[config.mk]
export PLATFORM = asap7
export DESIGN_NAME = instruction_fetch_queue_flat
export DESIGN_NICKNAME = d
export VERILOG_FILES = /design/src/rtl/instruction_fetch_queue_if.sv /design/src/rtl/instruction_fetch_queue.sv /design/src/flat_wrapper.sv
export SDC_FILE = /design/constraint.sdc
export NUM_CORES = 1
export LEC_CHECK = 0
export BUFFER_PORTS_ARGS = -buffer_cell BUFx2_ASAP7_75t_R
export CORE_MARGIN = 1
export CORE_UTILIZATION = 53
export CORNER = TC
export CTS_CLUSTER_DIAMETER = 20
export DETAILED_ROUTE_END_ITERATION = 8
export PLACE_DENSITY_LB_ADDON = 0.12
export SLEW_MARGIN = 40
export SYNTH_ARGS = -nofsm -noshare
export SYNTH_HDL_FRONTEND = slang
export SYNTH_SLANG_ARGS = --single-unit
[constraint.sdc]
# times in ps, capacitances in fF
create_clock -name clk -period 306 [get_ports clk]
set_input_delay 15.3 -clock clk [delete_from_list [all_inputs] [get_ports clk]]
set_output_delay 15.3 -clock clk [all_outputs]
set_load 0.5 [all_outputs]
[src/rtl/instruction_fetch_queue_if.sv]
// Fetch-side bus bundle: the request/response channel to the 1-cycle
// instruction memory and the valid/ready channel towards decode.
// master = the fetch queue, slave = the memory/decode environment.
interface instruction_fetch_queue_if #(
    parameter int len   = 32,
    parameter int DEPTH = 4
);
    localparam int OCC_W = $clog2(DEPTH) + 1;

    // Memory channel
    logic             out_mem_req;
    logic [len-1:0]   out_mem_addr;
    logic             in_mem_valid;
    logic [len-1:0]   in_mem_data;

    // Decode channel
    logic             out_valid;
    logic             in_ready;
    logic [len-1:0]   out_instruction;
    logic [len-1:0]   out_pc_branch;
    logic [OCC_W-1:0] out_occupancy;

    modport master (
        output out_mem_req,
        output out_mem_addr,
        input  in_mem_valid,
        input  in_mem_data,
        output out_valid,
        input  in_ready,
        output out_instruction,
        output out_pc_branch,
        output out_occupancy
    );

    modport slave (
        input  out_mem_req,
        input  out_mem_addr,
        output in_mem_valid,
        output in_mem_data,
        input  out_valid,
        output in_ready,
        input  out_instruction,
        input  out_pc_branch,
        input  out_occupancy
    );
endinterface

[src/rtl/instruction_fetch_queue.sv]
// MIPS fetch stage: PC register with prioritised redirects, credit-limited
// pipelined requests to a 1-cycle instruction memory, and a DEPTH-entry
// prefetch FIFO delivering {instruction, PC+4} to decode over valid/ready.
// A redirect or reset flushes the FIFO and drops any response in flight.
module instruction_fetch_queue #(
    parameter int             len      = 32,
    parameter int             DEPTH    = 4,
    parameter logic [len-1:0] RESET_PC = '0
) (
    input  logic           clk,
    input  logic           reset,          // synchronous, active-low
    input  logic [2:0]     in_pc_src,      // [0] jump, [1] branch, [2] register
    input  logic [len-1:0] in_pc_jump,
    input  logic [len-1:0] in_pc_branch,
    input  logic [len-1:0] in_pc_register,
    input  logic           in_pc_enable,
    instruction_fetch_queue_if.master fq
);
    localparam int             PTR_W       = $clog2(DEPTH);
    localparam int             OCC_W       = PTR_W + 1;
    localparam logic [len-1:0] INSTR_BYTES = len'(4);

    // Architectural fetch state
    logic [len-1:0]   pc_q, pc_d;
    logic             inflight_q, inflight_d;
    logic [len-1:0]   inflight_addr_q, inflight_addr_d;

    // FIFO bookkeeping
    logic [PTR_W-1:0] wr_ptr_q, wr_ptr_d;
    logic [PTR_W-1:0] rd_ptr_q, rd_ptr_d;
    logic [OCC_W-1:0] count_q, count_d;

    // FIFO storage: instruction word and its PC+4
    logic [len-1:0]   instr_mem [DEPTH];
    logic [len-1:0]   pc4_mem   [DEPTH];

    logic             redirect;
    logic [len-1:0]   redirect_target;
    logic             has_credit;
    logic             issue;
    logic             push;
    logic             pop;
    logic             head_valid;

    assign redirect = |in_pc_src;

    // Redirect target: register outranks branch, branch outranks jump
    always_comb begin
        // NOTE: every signal driven in always_comb gets a default first so no path leaves it unassigned (no latch).
        redirect_target = in_pc_jump;
        if (in_pc_src[2]) begin
            redirect_target = in_pc_register;
        end else if (in_pc_src[1]) begin
            redirect_target = in_pc_branch;
        end
    end

    // Credit covers stored entries plus the one response that may still arrive,
    // so a push can never find the FIFO full. A same-cycle pop adds no credit.
    assign has_credit = ({1'b0, count_q} + {{OCC_W{1'b0}}, inflight_q})
                        < (OCC_W + 1)'(DEPTH);

    assign issue      = reset && in_pc_enable && !redirect && has_credit;
    // A response landing in a redirect cycle belongs to the old stream: drop it.
    assign push       = reset && inflight_q && fq.in_mem_valid && !redirect;
    assign head_valid = reset && (count_q != '0);
    assign pop        = head_valid && fq.in_ready;

    // Next-state for PC, in-flight tracking and FIFO pointers/count
    always_comb begin
        pc_d            = pc_q;
        inflight_d      = issue;   // a redirect suppresses issue, which squashes the next response
        inflight_addr_d = inflight_addr_q;
        wr_ptr_d        = wr_ptr_q;
        rd_ptr_d        = rd_ptr_q;
        count_d         = count_q;

        if (redirect) begin
            pc_d     = redirect_target;
            wr_ptr_d = '0;
            rd_ptr_d = '0;
            count_d  = '0;
        end else begin
            if (issue) begin
                pc_d            = pc_q + INSTR_BYTES;
                inflight_addr_d = pc_q;
            end
            if (push) begin
                wr_ptr_d = wr_ptr_q + PTR_W'(1);
            end
            if (pop) begin
                rd_ptr_d = rd_ptr_q + PTR_W'(1);
            end
            case ({push, pop})
                2'b10:   count_d = count_q + OCC_W'(1);
                2'b01:   count_d = count_q - OCC_W'(1);
                default: count_d = count_q;
            endcase
        end
    end

    // Control register bank with synchronous active-low reset
    always_ff @(posedge clk) begin
        // NOTE: sequential state uses non-blocking assignments so every register samples pre-edge values.
        if (!reset) begin
            pc_q            <= RESET_PC;
            inflight_q      <= 1'b0;
            inflight_addr_q <= '0;
            wr_ptr_q        <= '0;
            rd_ptr_q        <= '0;
            count_q         <= '0;
        end else begin
            pc_q            <= pc_d;
            inflight_q      <= inflight_d;
            inflight_addr_q <= inflight_addr_d;
            wr_ptr_q        <= wr_ptr_d;
            rd_ptr_q        <= rd_ptr_d;
            count_q         <= count_d;
        end
    end

    // FIFO storage write: record the response word with its fall-through PC
    always_ff @(posedge clk) begin
        // NOTE: storage is deliberately not reset; count_q alone decides which entries are meaningful.
        if (push) begin
            instr_mem[wr_ptr_q] <= fq.in_mem_data;
            pc4_mem[wr_ptr_q]   <= inflight_addr_q + INSTR_BYTES;
        end
    end

    assign fq.out_mem_req     = issue;
    assign fq.out_mem_addr    = pc_q;
    assign fq.out_valid       = head_valid;
    assign fq.out_instruction = instr_mem[rd_ptr_q];
    assign fq.out_pc_branch   = pc4_mem[rd_ptr_q];
    assign fq.out_occupancy   = reset ? count_q : '0;

endmodule

[src/flat_wrapper.sv]
// flat-port wrapper written by rule: the top's interface ports become plain ports
module instruction_fetch_queue_flat 
#(
    parameter int             len      = 32,
    parameter int             DEPTH    = 4,
    parameter logic [len-1:0] RESET_PC = '0
)
  (clk, reset, in_pc_src, in_pc_jump, in_pc_branch, in_pc_register, in_pc_enable, fq_out_mem_req, fq_out_mem_addr, fq_in_mem_valid, fq_in_mem_data, fq_out_valid, fq_in_ready, fq_out_instruction, fq_out_pc_branch, fq_out_occupancy);
  instruction_fetch_queue_if #(.len(len), .DEPTH(DEPTH)) fq_i ();
  input  logic clk;
  input  logic reset;
  input  logic [2:0] in_pc_src;
  input  logic [len-1:0] in_pc_jump;
  input  logic [len-1:0] in_pc_branch;
  input  logic [len-1:0] in_pc_register;
  input  logic in_pc_enable;
  output wire logic [$bits(fq_i.out_mem_req)-1:0] fq_out_mem_req;
  output wire logic [$bits(fq_i.out_mem_addr)-1:0] fq_out_mem_addr;
  input wire logic [$bits(fq_i.in_mem_valid)-1:0] fq_in_mem_valid;
  input wire logic [$bits(fq_i.in_mem_data)-1:0] fq_in_mem_data;
  output wire logic [$bits(fq_i.out_valid)-1:0] fq_out_valid;
  input wire logic [$bits(fq_i.in_ready)-1:0] fq_in_ready;
  output wire logic [$bits(fq_i.out_instruction)-1:0] fq_out_instruction;
  output wire logic [$bits(fq_i.out_pc_branch)-1:0] fq_out_pc_branch;
  output wire logic [$bits(fq_i.out_occupancy)-1:0] fq_out_occupancy;
  assign fq_out_mem_req = fq_i.out_mem_req;
  assign fq_out_mem_addr = fq_i.out_mem_addr;
  assign fq_i.in_mem_valid = fq_in_mem_valid;
  assign fq_i.in_mem_data = fq_in_mem_data;
  assign fq_out_valid = fq_i.out_valid;
  assign fq_i.in_ready = fq_in_ready;
  assign fq_out_instruction = fq_i.out_instruction;
  assign fq_out_pc_branch = fq_i.out_pc_branch;
  assign fq_out_occupancy = fq_i.out_occupancy;
  instruction_fetch_queue #(.len(len), .DEPTH(DEPTH), .RESET_PC(RESET_PC)) u_core (.clk(clk), .reset(reset), .in_pc_src(in_pc_src), .in_pc_jump(in_pc_jump), .in_pc_branch(in_pc_branch), .in_pc_register(in_pc_register), .in_pc_enable(in_pc_enable), .fq(fq_i));
endmodule
* Word-level counts from Yosys, hierarchy flattened
Memories as Yosys holds them, arrays and structs flattened. A register that Yosys moved wholly into a read port is not among the register bits.
Cells that the tools add are included.
** Storage, ports and cells
- Register bits :: 72
- Memory bits (writable) :: 256
- Input bits :: 136
- Output and inout bits :: 101
- Logic and storage cells :: 47
- Memories kept :: 2
** Memories
- u_core.instr_mem :: words 4, width 32, read ports 1, clocked after Yosys merged registers in 1, wr ports 1, line instruction_fetch_queue.sv:34 : logic [len-1:0] instr_mem [DEPTH];
- u_core.pc4_mem :: words 4, width 32, read ports 1, clocked after Yosys merged registers in 1, wr ports 1, line instruction_fetch_queue.sv:35 : logic [len-1:0] pc4_mem [DEPTH];
** Cells by class
- Add/subtract/negate cells :: 7
- $lt $le $gt $ge :: 1
- Eq/ne operators :: 2
- Mux-type cells :: 12
- Bitwise gates (word level) :: 2
- Reductions and logical operators :: 15
** Operator list (count)
- two-way mux 32 bit :: 4
- adder 32 x 3 -> 32 bit, second input constant :: 2
- logical AND 1 bit :: 8
- two-way mux 2 bit :: 4
- one-hot mux 3 bit (2 select lines) :: 1
- adder 2 x 1 -> 2 bit, second input constant :: 2
- adder 3 x 1 -> 4 bit :: 1
- less-than comparator 4 x 3 -> 1 bit, second input constant :: 1
- nonzero test 2 bit :: 2
- OR reduction 4 bit :: 1
- adder 3 x 1 -> 3 bit, second input constant :: 1
- two-way mux 3 bit :: 1
- nonzero test 3 bit :: 1
- OR reduction 3 bit :: 1
- subtractor 3 x 1 -> 3 bit, second input constant :: 1
- == test 2 x 1 -> 1 bit, second input constant :: 1
- == test 2 bit, second input constant :: 1
- two-way mux 1 bit :: 2
- inverter 1 bit :: 2
- AND reduction 2 bit :: 1
- zero test 1 bit :: 1

* Depth between registers and ports, before layout
Gate-level depths: netlist of the first run.
- Depth after elaboration :: 6
- Depth in mapped cells :: 8
- Depth with buffers taken out :: 6

* Worst setup path after synthesis of the first run
OpenSTA, ideal clock, no wires.
- Path type :: flip-flop to flip-flop
- Start point :: register u_core.inflight_addr_q[2]
- End point :: memory u_core.pc4_mem[1][27]
- Library setup time :: 18.2 ps
- Arrival time :: 299.3 ps
- Required time :: 287.8 ps
- Setup slack :: -11.5 ps
- Stages on the path, launching flop included :: 8
- Buffers on the path :: 2
- Period minus slack after synthesis :: 317.5 ps
- Cell sequence :: DFFHQNx1 BUFx6f OR5x1 BUFx3 OR4x1 OR3x2 XOR2x2 OA21x2
** Between the ends
- Word-level cells in the longest chain between the ends :: 1
** Ends and longest elaborated chain
- start: declaration :: line instruction_fetch_queue.sv:26 : logic [len-1:0] inflight_addr_q, inflight_addr_d;
- start signal: assignment :: line instruction_fetch_queue.sv:115 : inflight_addr_q <= inflight_addr_d;
- adder 32 x 3 -> 32 bit :: line instruction_fetch_queue.sv:127 : pc4_mem[wr_ptr_q] <= inflight_addr_q + INSTR_BYTES;
- end: declaration :: line instruction_fetch_queue.sv:35
Every way passes these cells.

==> results of run 1 <==
==> worst reg2reg max path, stage by stage, from the launching register on <==
cell and delay (ps):
DFFHQNx1 54, BUFx3 25, INVx2 10, AND5x2 47
AND2x2 35, BUFx10 39, NOR2x1 37, AO21x1 24
BUFx2 19
==> state kept, by name, indices dropped and copies added (netlist names), named ones only <==
name                    count
u_core.rd_ptr_q             2
u_core.wr_ptr_q             2
u_core.inflight_addr_q     32
u_core.fq.out_mem_addr     32
u_core.instr_mem          128
u_core.count_q              3
u_core.inflight_q           1
u_core.pc4_mem            128
==> where the power goes <==
| part | internal, mW | switching (mW) | total, mW |
|---|---|---|---|
| Combinational | 0.154 | 0.114 | 0.268 |
| Clock | 0.509 | 0.453 | 0.961 |
| Sequential | 1.31 | 0.0176 | 1.33 |
==> cell type report <==
class | count | area [sq um]
Timing Repair inverter | 1 | 0.0875
Inverter | 192 | 8.51
Clock buffer | 28 | 7.35
Multi-Input combinational cell | 1309 | 127
Fill cell | 2470 | 162
Sequential cell | 330 | 96.3
Tap cell | 158 | 4.61
Timing Repair Buffer | 573 | 49.3
Clock inverter | 5 | 0.408
==> per-stage QoR <==
stage                     utilization (%)  setup slack, ps  area, sq um  hold WS [ps]  power, mW
after detailed placement             57.8             1.91          264          44.9       1.59
after floorplan                         -            -8.29          243          23.5       1.51
after global routing                 64.5            -41.6          294         0.174       2.60
final                                64.5            -34.6          294          2.46       2.55
after global placement               57.8             5.28          264          45.0       1.59
after CTS                            64.1            -37.6          293         0.155       2.56
==> layer usage <==
layer  routed length [um]  track usage [%]  up-vias
M7                      0                0        -
M6                      0                0        0
M5                    215             2.78        2
M4                    527             2.54      203
M3                   2870             25.7     1084
M2                   2160             28.4    10300
M1                      -                -     7517
==> path summary, 6_finish.rpt <==
kind	depth (start not counted)	start	endpoint	slack, ps
max reg2reg	8	u_core.inflight_q	u_core.instr_mem[2][4]	8
max	5	flop	fq_out_pc_branch[6]	-35
min	6	in_pc_branch[17]	u_core.fq.out_mem_addr[17]	2
min reg2reg	1	u_core.pc4_mem[3][26]	u_core.pc4_mem[3][26]	52
==> cell families (layout without fill, tap and decap cells) <==
| group | after synthesis | count (layout) | share of synthesized area, % |
|---|---|---|---|
| AOI/OAI and AO/OA | 638 | 638 | 26.6 |
| DFF | 330 | 330 | 39.6 |
| xor gates and xnor gates | 29 | 29 | 1.91 |
| and+or+nand+nor | 642 | 642 | 23.7 |
| buffers and inverters | 343 | 799 | 8.19 |
==> cell usage after synthesis <==
master / number / area, sq um
OR2x2: 25 / 2.19
OR3x1: 46 / 4.02
AND3x1: 10 / 0.875
AOI221x1: 7 / 1.43
XNOR2x2: 10 / 1.60
AO32x1: 4 / 0.467
AOI21x1: 10 / 1.17
NAND2x1: 181 / 15.8
INVx1: 191 / 8.35
AOI22x1: 1 / 0.146
AND5x2: 1 / 0.292
AO221x1: 9 / 1.31
AOI211x1: 10 / 1.75
OAI21x1: 14 / 1.63
XOR2x2: 19 / 3.05
DFFHQNx1: 330 / 96.2
BUFx3: 14 / 1.22
OR5x1: 14 / 1.63
AO22x1: 3 / 0.394
OA33x2: 1 / 0.146
AO211x2: 1 / 0.233
AND4x1: 3 / 0.306
OA31x2: 2 / 0.437
AND5x1: 4 / 0.467
OA211x2: 131 / 15.3
BUFx2: 133 / 9.70
OR3x2: 1 / 0.102
NOR2x1: 185 / 16.2
OAI22x1: 6 / 0.875
AND2x2: 139 / 12.2
OA21x2: 75 / 7.65
AO21x1: 364 / 31.8
INVx2: 1 / 0.0583
BUFx6f: 4 / 0.583
NOR3x1: 5 / 0.802
OR4x1: 28 / 2.86
==> repair_timing <==
action	4_1_cts	5_1_grt
setup buffers	5	5
hold buffers	209	1
endpoints found under the setup margin	69	105
hold endpoints to repair	164	1
resized for setup	88	21
pin swaps	11	4
gates cloned	16	4
==> flow_metrics.tcl, run 1 <==
set metrics [dict create \
    grt_pass1_vias 17700 \
    finalWirelength_um 5780 \
    crit_fanout 11 \
    synthToLayoutAreaGrowth_pct 20.8 \
    critPathKind "reg2out" \
    outcome "finished, violations left" \
    max_freq_mhz 2940 \
    rsz0062_at_grt "yes" \
    final_antenna_net_count 0 \
    layout_commonest_cell "BUFx2" \
    slew_headroom_pct 59.3 \
    crit_arrival_ps 325 \
    die_x_um 23.4 \
    dp.cells 2324 \
    fin_crit_ps 341 \
    drive_above_1_share_pct 42.0 \
    final_hold_viol_count 0 \
    synth_cells 1982 \
    core_region_area_sq_um 456 \
    drt_iter0_drc 382 \
    layout_common_cells "419 x BUFx2, 364 x AO21x1, 328 x DFFHQNx1" \
    startpoint_type "flop" \
    clk_pin_slew_ps 18 \
    rows 79 \
    fin_cells 2596 \
    synthesis.area_sq_um 243 \
    ys_types 36 \
    cts-root-buf "BUFx8" \
    irDropWorstVdd_v 0.00616 \
    p_per_area_mw_per_mm2 8690 \
    hold_path_class "in2reg" \
    slew_violations 0 \
    fin_crit_sh_pct 111 \
    ioPinCount 237 \
    dp_hpwl_um 3690 \
    cts_made_buffers 19 \
    clkSinkCount 330 \
    drc 0 \
    ctsLongestPathBuffers 3 \
    cts.htree.levels 1 \
    grt_max_degree 65 \
    wl_per_cell_um 2.23 \
    gr-usage-all-layers_pct 12.2 \
    grt-ovfl-total 0 \
    p_leak_nw 328 \
    cts_tree "done" \
    die_area_sq_um 549 \
    start_util_pct 53.3 \
    violations "setup timing" \
    cap_viol_max_count 0 \
    die-height_um 23.4 \
    vias 19100 \
    clk_latency_ps 89 \
    crit_path_max_incr_delay_ps 78 \
    critPathTopFamily "buffers and inverters" \
    required_ps 291 \
    syn_avg_cell_area_sq_um 0.123 \
    fin_tns_setup_ps -1699 \
    finalClockSkew_ps 9.53 \
    yosysWarnings 1 \
    tightest_slew_ps 130 \
    io_buffers 236 \
    synth-seq-area-share_pct 39.6 \
    gp_congestion 0.562 \
    slowest_stage "DFFHQNx3" \
    dr.pass1.iters 4 \
    worst_slack_ps -34.6 \
    viasPerCell 7.36 \
    syn-num-nets 2118 \
    grt_pass1_wl_um 8970 \
    worst-path-buf-inv 3 \
    final_nets 2562 \
    crit_chain "BUFx10 > BUFx12f > OA211x2 > AO21x1 > BUFx3" \
    cp-end-kind "output pin" \
    n_antenna_cell 0 \
    setup_violations 64 \
    ys_seq_elements 330 \
]
Note: power is estimated with default switching activity, not from simulation.
==> run 2, diff against run 1 <==
--- a/config.mk
+++ b/config.mk
@@ -7,8 +7,9 @@
 export LEC_CHECK = 0
 export BUFFER_PORTS_ARGS = -buffer_cell BUFx2_ASAP7_75t_R
 export CORE_MARGIN = 1
-export CORE_UTILIZATION = 53
+export CORE_UTILIZATION = 54
 export CORNER = TC
+export CTS_BUF_LIST = BUFx8_ASAP7_75t_R
 export CTS_CLUSTER_DIAMETER = 20
 export DETAILED_ROUTE_END_ITERATION = 8
 export PLACE_DENSITY_LB_ADDON = 0.12
==> run 2 against run 1 <==
The flow still finishes with violations (setup timing). Sequential power about the same. Clock skew down 4.7 ps. First-iteration DRC count grew 4.7%. Cell area grew 0.30%. Final cell count rose by 0.62%. Via count fell by 0.27%. Total power rose by 0.79%. Critical path depth rose by 1. Routed wire length rose by 1.7%. Critical path type unchanged. Critical endpoint is now fq_out_pc_branch[17]. Sequential cell count stayed put. Clock power grew 1%. Setup slack better by 7.8 ps.
==> flow_metrics.tcl, run 2 (synthesized netlist as in run 1, its figures left out) <==
set metrics [dict create \
    violations "setup timing" \
    cap_viol_max_count 0 \
    critical_path.most_common_cell "BUFx12f" \
    irDropWorstVdd_v 0.00572 \
    ioPinCount 237 \
    highest_layer "M5" \
    crit_chain "BUFx12f > BUFx12f > BUFx24 > OA211x2 > AO21x1 > BUFx3" \
    critPathKind "reg2out" \
    die_x_um 23.2 \
    cp-end-kind "output pin" \
    wl_m4_um 654 \
    fin_util_pct 66.1 \
    finalWirelength_um 5870 \
    slew_headroom_pct 46.5 \
    tightest_slew_ps 171 \
    hold_path_class "in2reg" \
    fin_crit_ps 333 \
    die-height_um 23.2 \
    start_util_pct 54.6 \
    n_antenna_cell 0 \
    required_ps 291 \
    dpl_worst_slack_ps 9.18 \
    io_buffers 236 \
    synthToLayoutAreaGrowth_pct 21.2 \
    dr.pass1.iters 6 \
    drive_above_1_share_pct 41.8 \
    p_per_area_mw_per_mm2 8730 \
    grt_pass1_vias 17500 \
    cts_tree "done" \
    crit_arrival_ps 317 \
    layout_common_cells "400 x BUFx2, 363 x AO21x1, 328 x DFFHQNx1" \
    dr_wl_m3_um 2900 \
    outcome "finished, violations left" \
    ctsLongestPathBuffers 3 \
    fin_crit_sh_pct 109 \
    fin_tns_setup_ps -1333 \
    die_area_sq_um 539 \
    dp_hpwl_um 3840 \
    viasPerCell 7.30 \
    drt_iter0_drc 400 \
    drc 0 \
    grt-ovfl-total 0 \
    reg_top3 "u_core.instr_mem: 128 flops, u_core.pc4_mem: 128 flops" \
    rsz0062_at_grt "yes" \
    max_freq_mhz 3010 \
    core_region_area_sq_um 446 \
    wl_per_cell_um 2.25 \
    final_antenna_net_count 0 \
    layout_commonest_cell "BUFx2" \
    grt_max_degree 65 \
    final_nets 2566 \
    vias 19100 \
    finalClockSkew_ps 4.81 \
    worst_slack_ps -26.8 \
    p_leak_nw 329 \
    slew_violations 0 \
    grt_pass1_wl_um 8860 \
    gr-usage-all-layers_pct 12.6 \
    crit_fanout 8 \
    cts-root-buf "BUFx8" \
    clkSinkCount 330 \
    startpoint_type "flop" \
    final_hold_viol_count 0 \
    slowest_stage "DFFHQNx3" \
    m2Wirelength_um 2190 \
    fin_hold_ws_ps 2.96 \
    crit_path_max_incr_delay_ps 72 \
    cts_made_buffers 40 \
    fin_cells 2612 \
    gp_congestion 0.564 \
    setup_violations 64 \
    clk_pin_slew_ps 16 \
    dp.cells 2323 \
    cts.htree.levels 2 \
    rows 78 \
    final.fill_count 2362 \
    clk_latency_ps 83 \
]
==> run 2: cell count changes in the layout (fill, tap and decap cells not counted), moves of 2 or more <==
cell,change
INVx6,-2
INVx1,+17
NAND2x2,+4
BUFx16f,-12
BUFx2,-19
BUFx6f,-6
BUFx4f,-6
BUFx3,+5
BUFx12f,-3
NAND2x1,-4
BUFx8,+43
INVx2,+2
==> run 2: routing by layer <==
metal	vias up	GRT usage [%]
M5	0	1.95
M1	7539	-
M6	0	0
M7	-	0
M3	1148	26.5
M2	10200	28.8
M4	159	4.07
==> run 2: power breakdown <==
group / switching, mW / internal [mW] / leakage (nW)
registers: 0.0178 / 1.31 / 71.7
logic: 0.117 / 0.153 / 245
clock network: 0.460 / 0.515 / 11.8
total: 0.594 / 1.98 / 329
==> run 2: per-stage QoR <==
| stage | area, sq um | power (mW) |
|---|---|---|
| after global placement | 264 | 1.60 |
| after global routing | 295 | 2.64 |
| after detailed placement | 264 | 1.60 |
| after CTS | 291 | 2.58 |
| final | 295 | 2.57 |
| after floorplan | 243 | 1.51 |
==> run 2: path summary, 6_finish.rpt <==
path / from / depth (start not counted) / slack, ps / endpoint
worst min register to register: u_core.pc4_mem[3][26] / 1 / 52 / u_core.pc4_mem[3][26]
worst max-delay path: flop / 6 / -27 / fq_out_pc_branch[17]
worst min-delay path: in_pc_register[29] / 5 / 3 / u_core.fq.out_mem_addr[29]
worst max register to register: u_core.fq.out_mem_addr[2] / 8 / 6 / u_core.fq.out_mem_addr[13]
==> run 2: area by class of cell <==
cell class	instances	area, sq um	share of cell area [%]
clock buffer	45	7.87	2.67
clock inverter	23	1.25	0.425
inverter	192	8.44	2.86
multi-input combinational	1309	128	43.3
sequential	330	96.3	32.6
tap	156	4.55	1.54
timing repair buffer	557	48.9	16.6
==> run 2: worst max-delay path: cells and delay by family (launching register included) <==
family / cells / cell delay (ps)
buffers and inverters: 4 / 97
flip-flops: 1 / 72
AO/OA/AOI/OAI: 2 / 60
==> run 2: what timing repair did <==
item	4_1_cts	5_1_grt
gates resized for setup	42	36
gates cloned	8	8
setup buffers	5	7
pin swaps	13	20
hold buffers	194	0
setup endpoints to repair	65	91
endpoints found under the hold margin	158	0
==> run 3, diff against run 2 <==
--- a/config.mk
+++ b/config.mk
@@ -5,9 +5,10 @@
 export SDC_FILE = /design/constraint.sdc
 export NUM_CORES = 1
 export LEC_CHECK = 0
+export ABC_AREA = 1
 export BUFFER_PORTS_ARGS = -buffer_cell BUFx2_ASAP7_75t_R
 export CORE_MARGIN = 1
-export CORE_UTILIZATION = 54
+export CORE_UTILIZATION = 55
 export CORNER = TC
 export CTS_BUF_LIST = BUFx8_ASAP7_75t_R
 export CTS_CLUSTER_DIAMETER = 20
==> run 3 against run 2 <==
The flow still finishes with violations (setup timing). Final cell count grew 0.92%. Sequential share of layout area shrank 0.33 points. Total power rose by 3.2%. Clock skew rose by 1.1 ps. Setup slack improved by 4.0 ps. Global-route usage is 0.14 points lower. Combinational power is 12% higher. Core utilization decreased by 1.5 points. First-iteration DRC count is 24% lower. Via count fell by 0.96%. Synthesized cell count is 3.2% higher. Fmax is 1.2% higher. Largest power group unchanged.
==> flow_metrics.tcl, run 3 <==
set metrics [dict create \
    n_antenna_cell 0 \
    startpoint_type "flop" \
    final.fill_count 2491 \
    dp_hpwl_um 3930 \
    wl_per_cell_um 2.24 \
    drt_iter0_drc 306 \
    synth_top_area_cell "DFFHQNx1" \
    p_per_area_mw_per_mm2 8920 \
    finalClockSkew_ps 5.93 \
    final_hold_viol_count 0 \
    rows 79 \
    dr.pass1.iters 4 \
    clk_pin_slew_ps 16 \
    fin_util_pct 64.7 \
    ioPinCount 237 \
    synth_top_cells_by_area "DFFHQNx1 37%, AO21x1 17%, NOR2x1 10%" \
    hold_path_class "in2reg" \
    clkSinkCount 330 \
    violations "setup timing" \
    reg_top3 "u_core.instr_mem: 128 flops, u_core.pc4_mem: 128 flops" \
    ys.flop_type "DFFHQNx1" \
    slew_headroom_pct 54.9 \
    drive_above_1_share_pct 34.3 \
    synth-adder-area-share_pct 0 \
    irDropWorstVdd_v 0.00632 \
    worst_slack_ps -22.8 \
    cts.htree.levels 2 \
    critPathKind "reg2out" \
    cts_made_buffers 40 \
    grt_pass1_wl_um 9150 \
    ys_types 33 \
    grt-ovfl-total 0 \
    setup_violations 64 \
    core_region_area_sq_um 461 \
    synth_top_area_share_pct 37.3 \
    clk_latency_ps 85 \
    start_util_pct 56.0 \
    regArea_sq_um 96.3 \
    crit_fanout 32 \
    async_flop_share_pct 0 \
    finalInstanceArea_sq_um 298 \
    gp_congestion 0.556 \
    multi_input_area_sq_um 140 \
    rsz0062_at_grt "yes" \
    dpl_cell_area_sq_um 269 \
    cts_tree "done" \
    dp.cells 2352 \
    cp-end-kind "output pin" \
    synthesis.area_sq_um 258 \
    synthTopCellsByCount "513 x AO21x1, 330 x DFFHQNx1, 294 x NOR2x1, 179 x NAND2x1, 123 x AOI21x1" \
    crit_arrival_ps 314 \
    die-height_um 23.7 \
    syn-num-nets 2181 \
    finalWirelength_um 5900 \
    drc 0 \
    die_x_um 23.7 \
    finalPower_mw 2.66 \
    gr-usage-all-layers_pct 12.5 \
    layout_commonest_cell "AO21x1" \
    synth_cells 2045 \
    cap_viol_max_count 0 \
    fin_crit_ps 329 \
    synth.most_common_cell "AO21x1" \
    final_nets 2586 \
    viasPerCell 7.16 \
    ys_seq_elements 330 \
    final_antenna_net_count 0 \
    layout_common_cells "512 x AO21x1, 416 x BUFx2, 328 x DFFHQNx1" \
    fin_crit_sh_pct 107 \
    synth_compound_area_share_pct 29.0 \
    synth_comb_area_leader "compound AO/OA/AOI/OAI gates" \
    ctsLongestPathBuffers 3 \
    grt_max_degree 65 \
    die_area_sq_um 560 \
    io_buffers 236 \
    outcome "finished, violations left" \
    synth-seq-area-share_pct 37.3 \
    p_leak_nw 307 \
    tightest_slew_ps 144 \
    synth-simple-area-share_pct 23.8 \
    cts-root-buf "BUFx8" \
    grt_pass1_vias 17900 \
    vias 18900 \
    max_freq_mhz 3040 \
    fin_cells 2636 \
    required_ps 291 \
    slew_violations 0 \
    yosysWarnings 1 \
    syn_avg_cell_area_sq_um 0.126 \
    synth_xor_area_share_pct 1.37 \
    synthToLayoutAreaGrowth_pct 15.5 \
]
-- run 3: cell count changes in the layout (fill, tap and decap cells not counted), moves of 28 or more --
cell	previous run	this run
AO21x1	363	512
BUFx3	112	53
AND2x2	138	103
OA211x2	131	4
OA21x2	75	105
NOR2x1	185	294
AOI21x1	10	123
OR3x1	46	9
OR4x1	28	0
INVx1	206	119
-- run 3: path summary, 6_finish.rpt --
check / slack (ps) / cells past startpoint / endpoint / from
max: -23 / 6 / fq_out_pc_branch[22] / flop
min: 3 / 5 / u_core.fq.out_mem_addr[7] / in_pc_src[2]
max reg2reg: 8 / 9 / u_core.instr_mem[1][24] / u_core.inflight_q
min reg2reg: 52 / 1 / u_core.pc4_mem[3][12] / u_core.pc4_mem[3][12]
-- run 3: per-layer routing --
layer	routed length (um)	share of wire [%]	GRT usage, %
M3	2920	50	26.2
M7	0	0	0
M4	597	10	4.08
M5	147	2.5	2.40
M6	0	0	0
M2	2230	38	28.0
-- run 3: final cells by class --
cell class | count | area share (%)
inverter | 109 | 1.67
sequential | 330 | 32.3
timing repair buffer | 505 | 14.2
multi-input combinational | 1464 | 47.1
clock buffer | 49 | 2.88
tap | 158 | 1.55
clock inverter | 21 | 0.357
-- run 3: what timing repair did --
action                                  4_1_cts  5_1_grt
setup buffers                                 4        1
pin swaps                                    28        7
gates resized for setup                      46       19
hold buffers                                197        1
hold endpoints to repair                    167        1
cloned                                        8        3
endpoints found under the setup margin       65       96
-- run 3: kinds of logic (layout without fill, tap and decap cells) --
family / after synthesis / in the layout
buf+inv: 251 / 684
flops: 330 / 330
simple gates: 659 / 659
xor+xnor: 22 / 22
compound gates: 783 / 783
-- run 3: metrics by stage --
step,setup WS (ps),setup TNS (ps),hold slack (ps)
2_1_floorplan,45.3,0,23.5
3_3_place_gp,10.5,0,45.2
3_5_place_dp,8.03,0,45.5
4_1_cts,-23.0,-923,0.367
5_1_grt,-31.4,-1544,0.838
6_report,-22.8,-860,2.94
-- run 3: where the power goes --
group,switching [mW],internal [mW],leakage [nW]
clock,0.458,0.555,12.5
sequential,0.0284,1.31,71.2
combinational,0.134,0.169,224
total,0.621,2.04,307
-- run 3: worst max-delay path, cell delays in order (launching register included) --
cell and delay [ps]:
DFFHQNx3 74, INVx4 19, BUFx24 33, AO21x1 30, AO21x1 25, NAND2x1 16, BUFx2 21
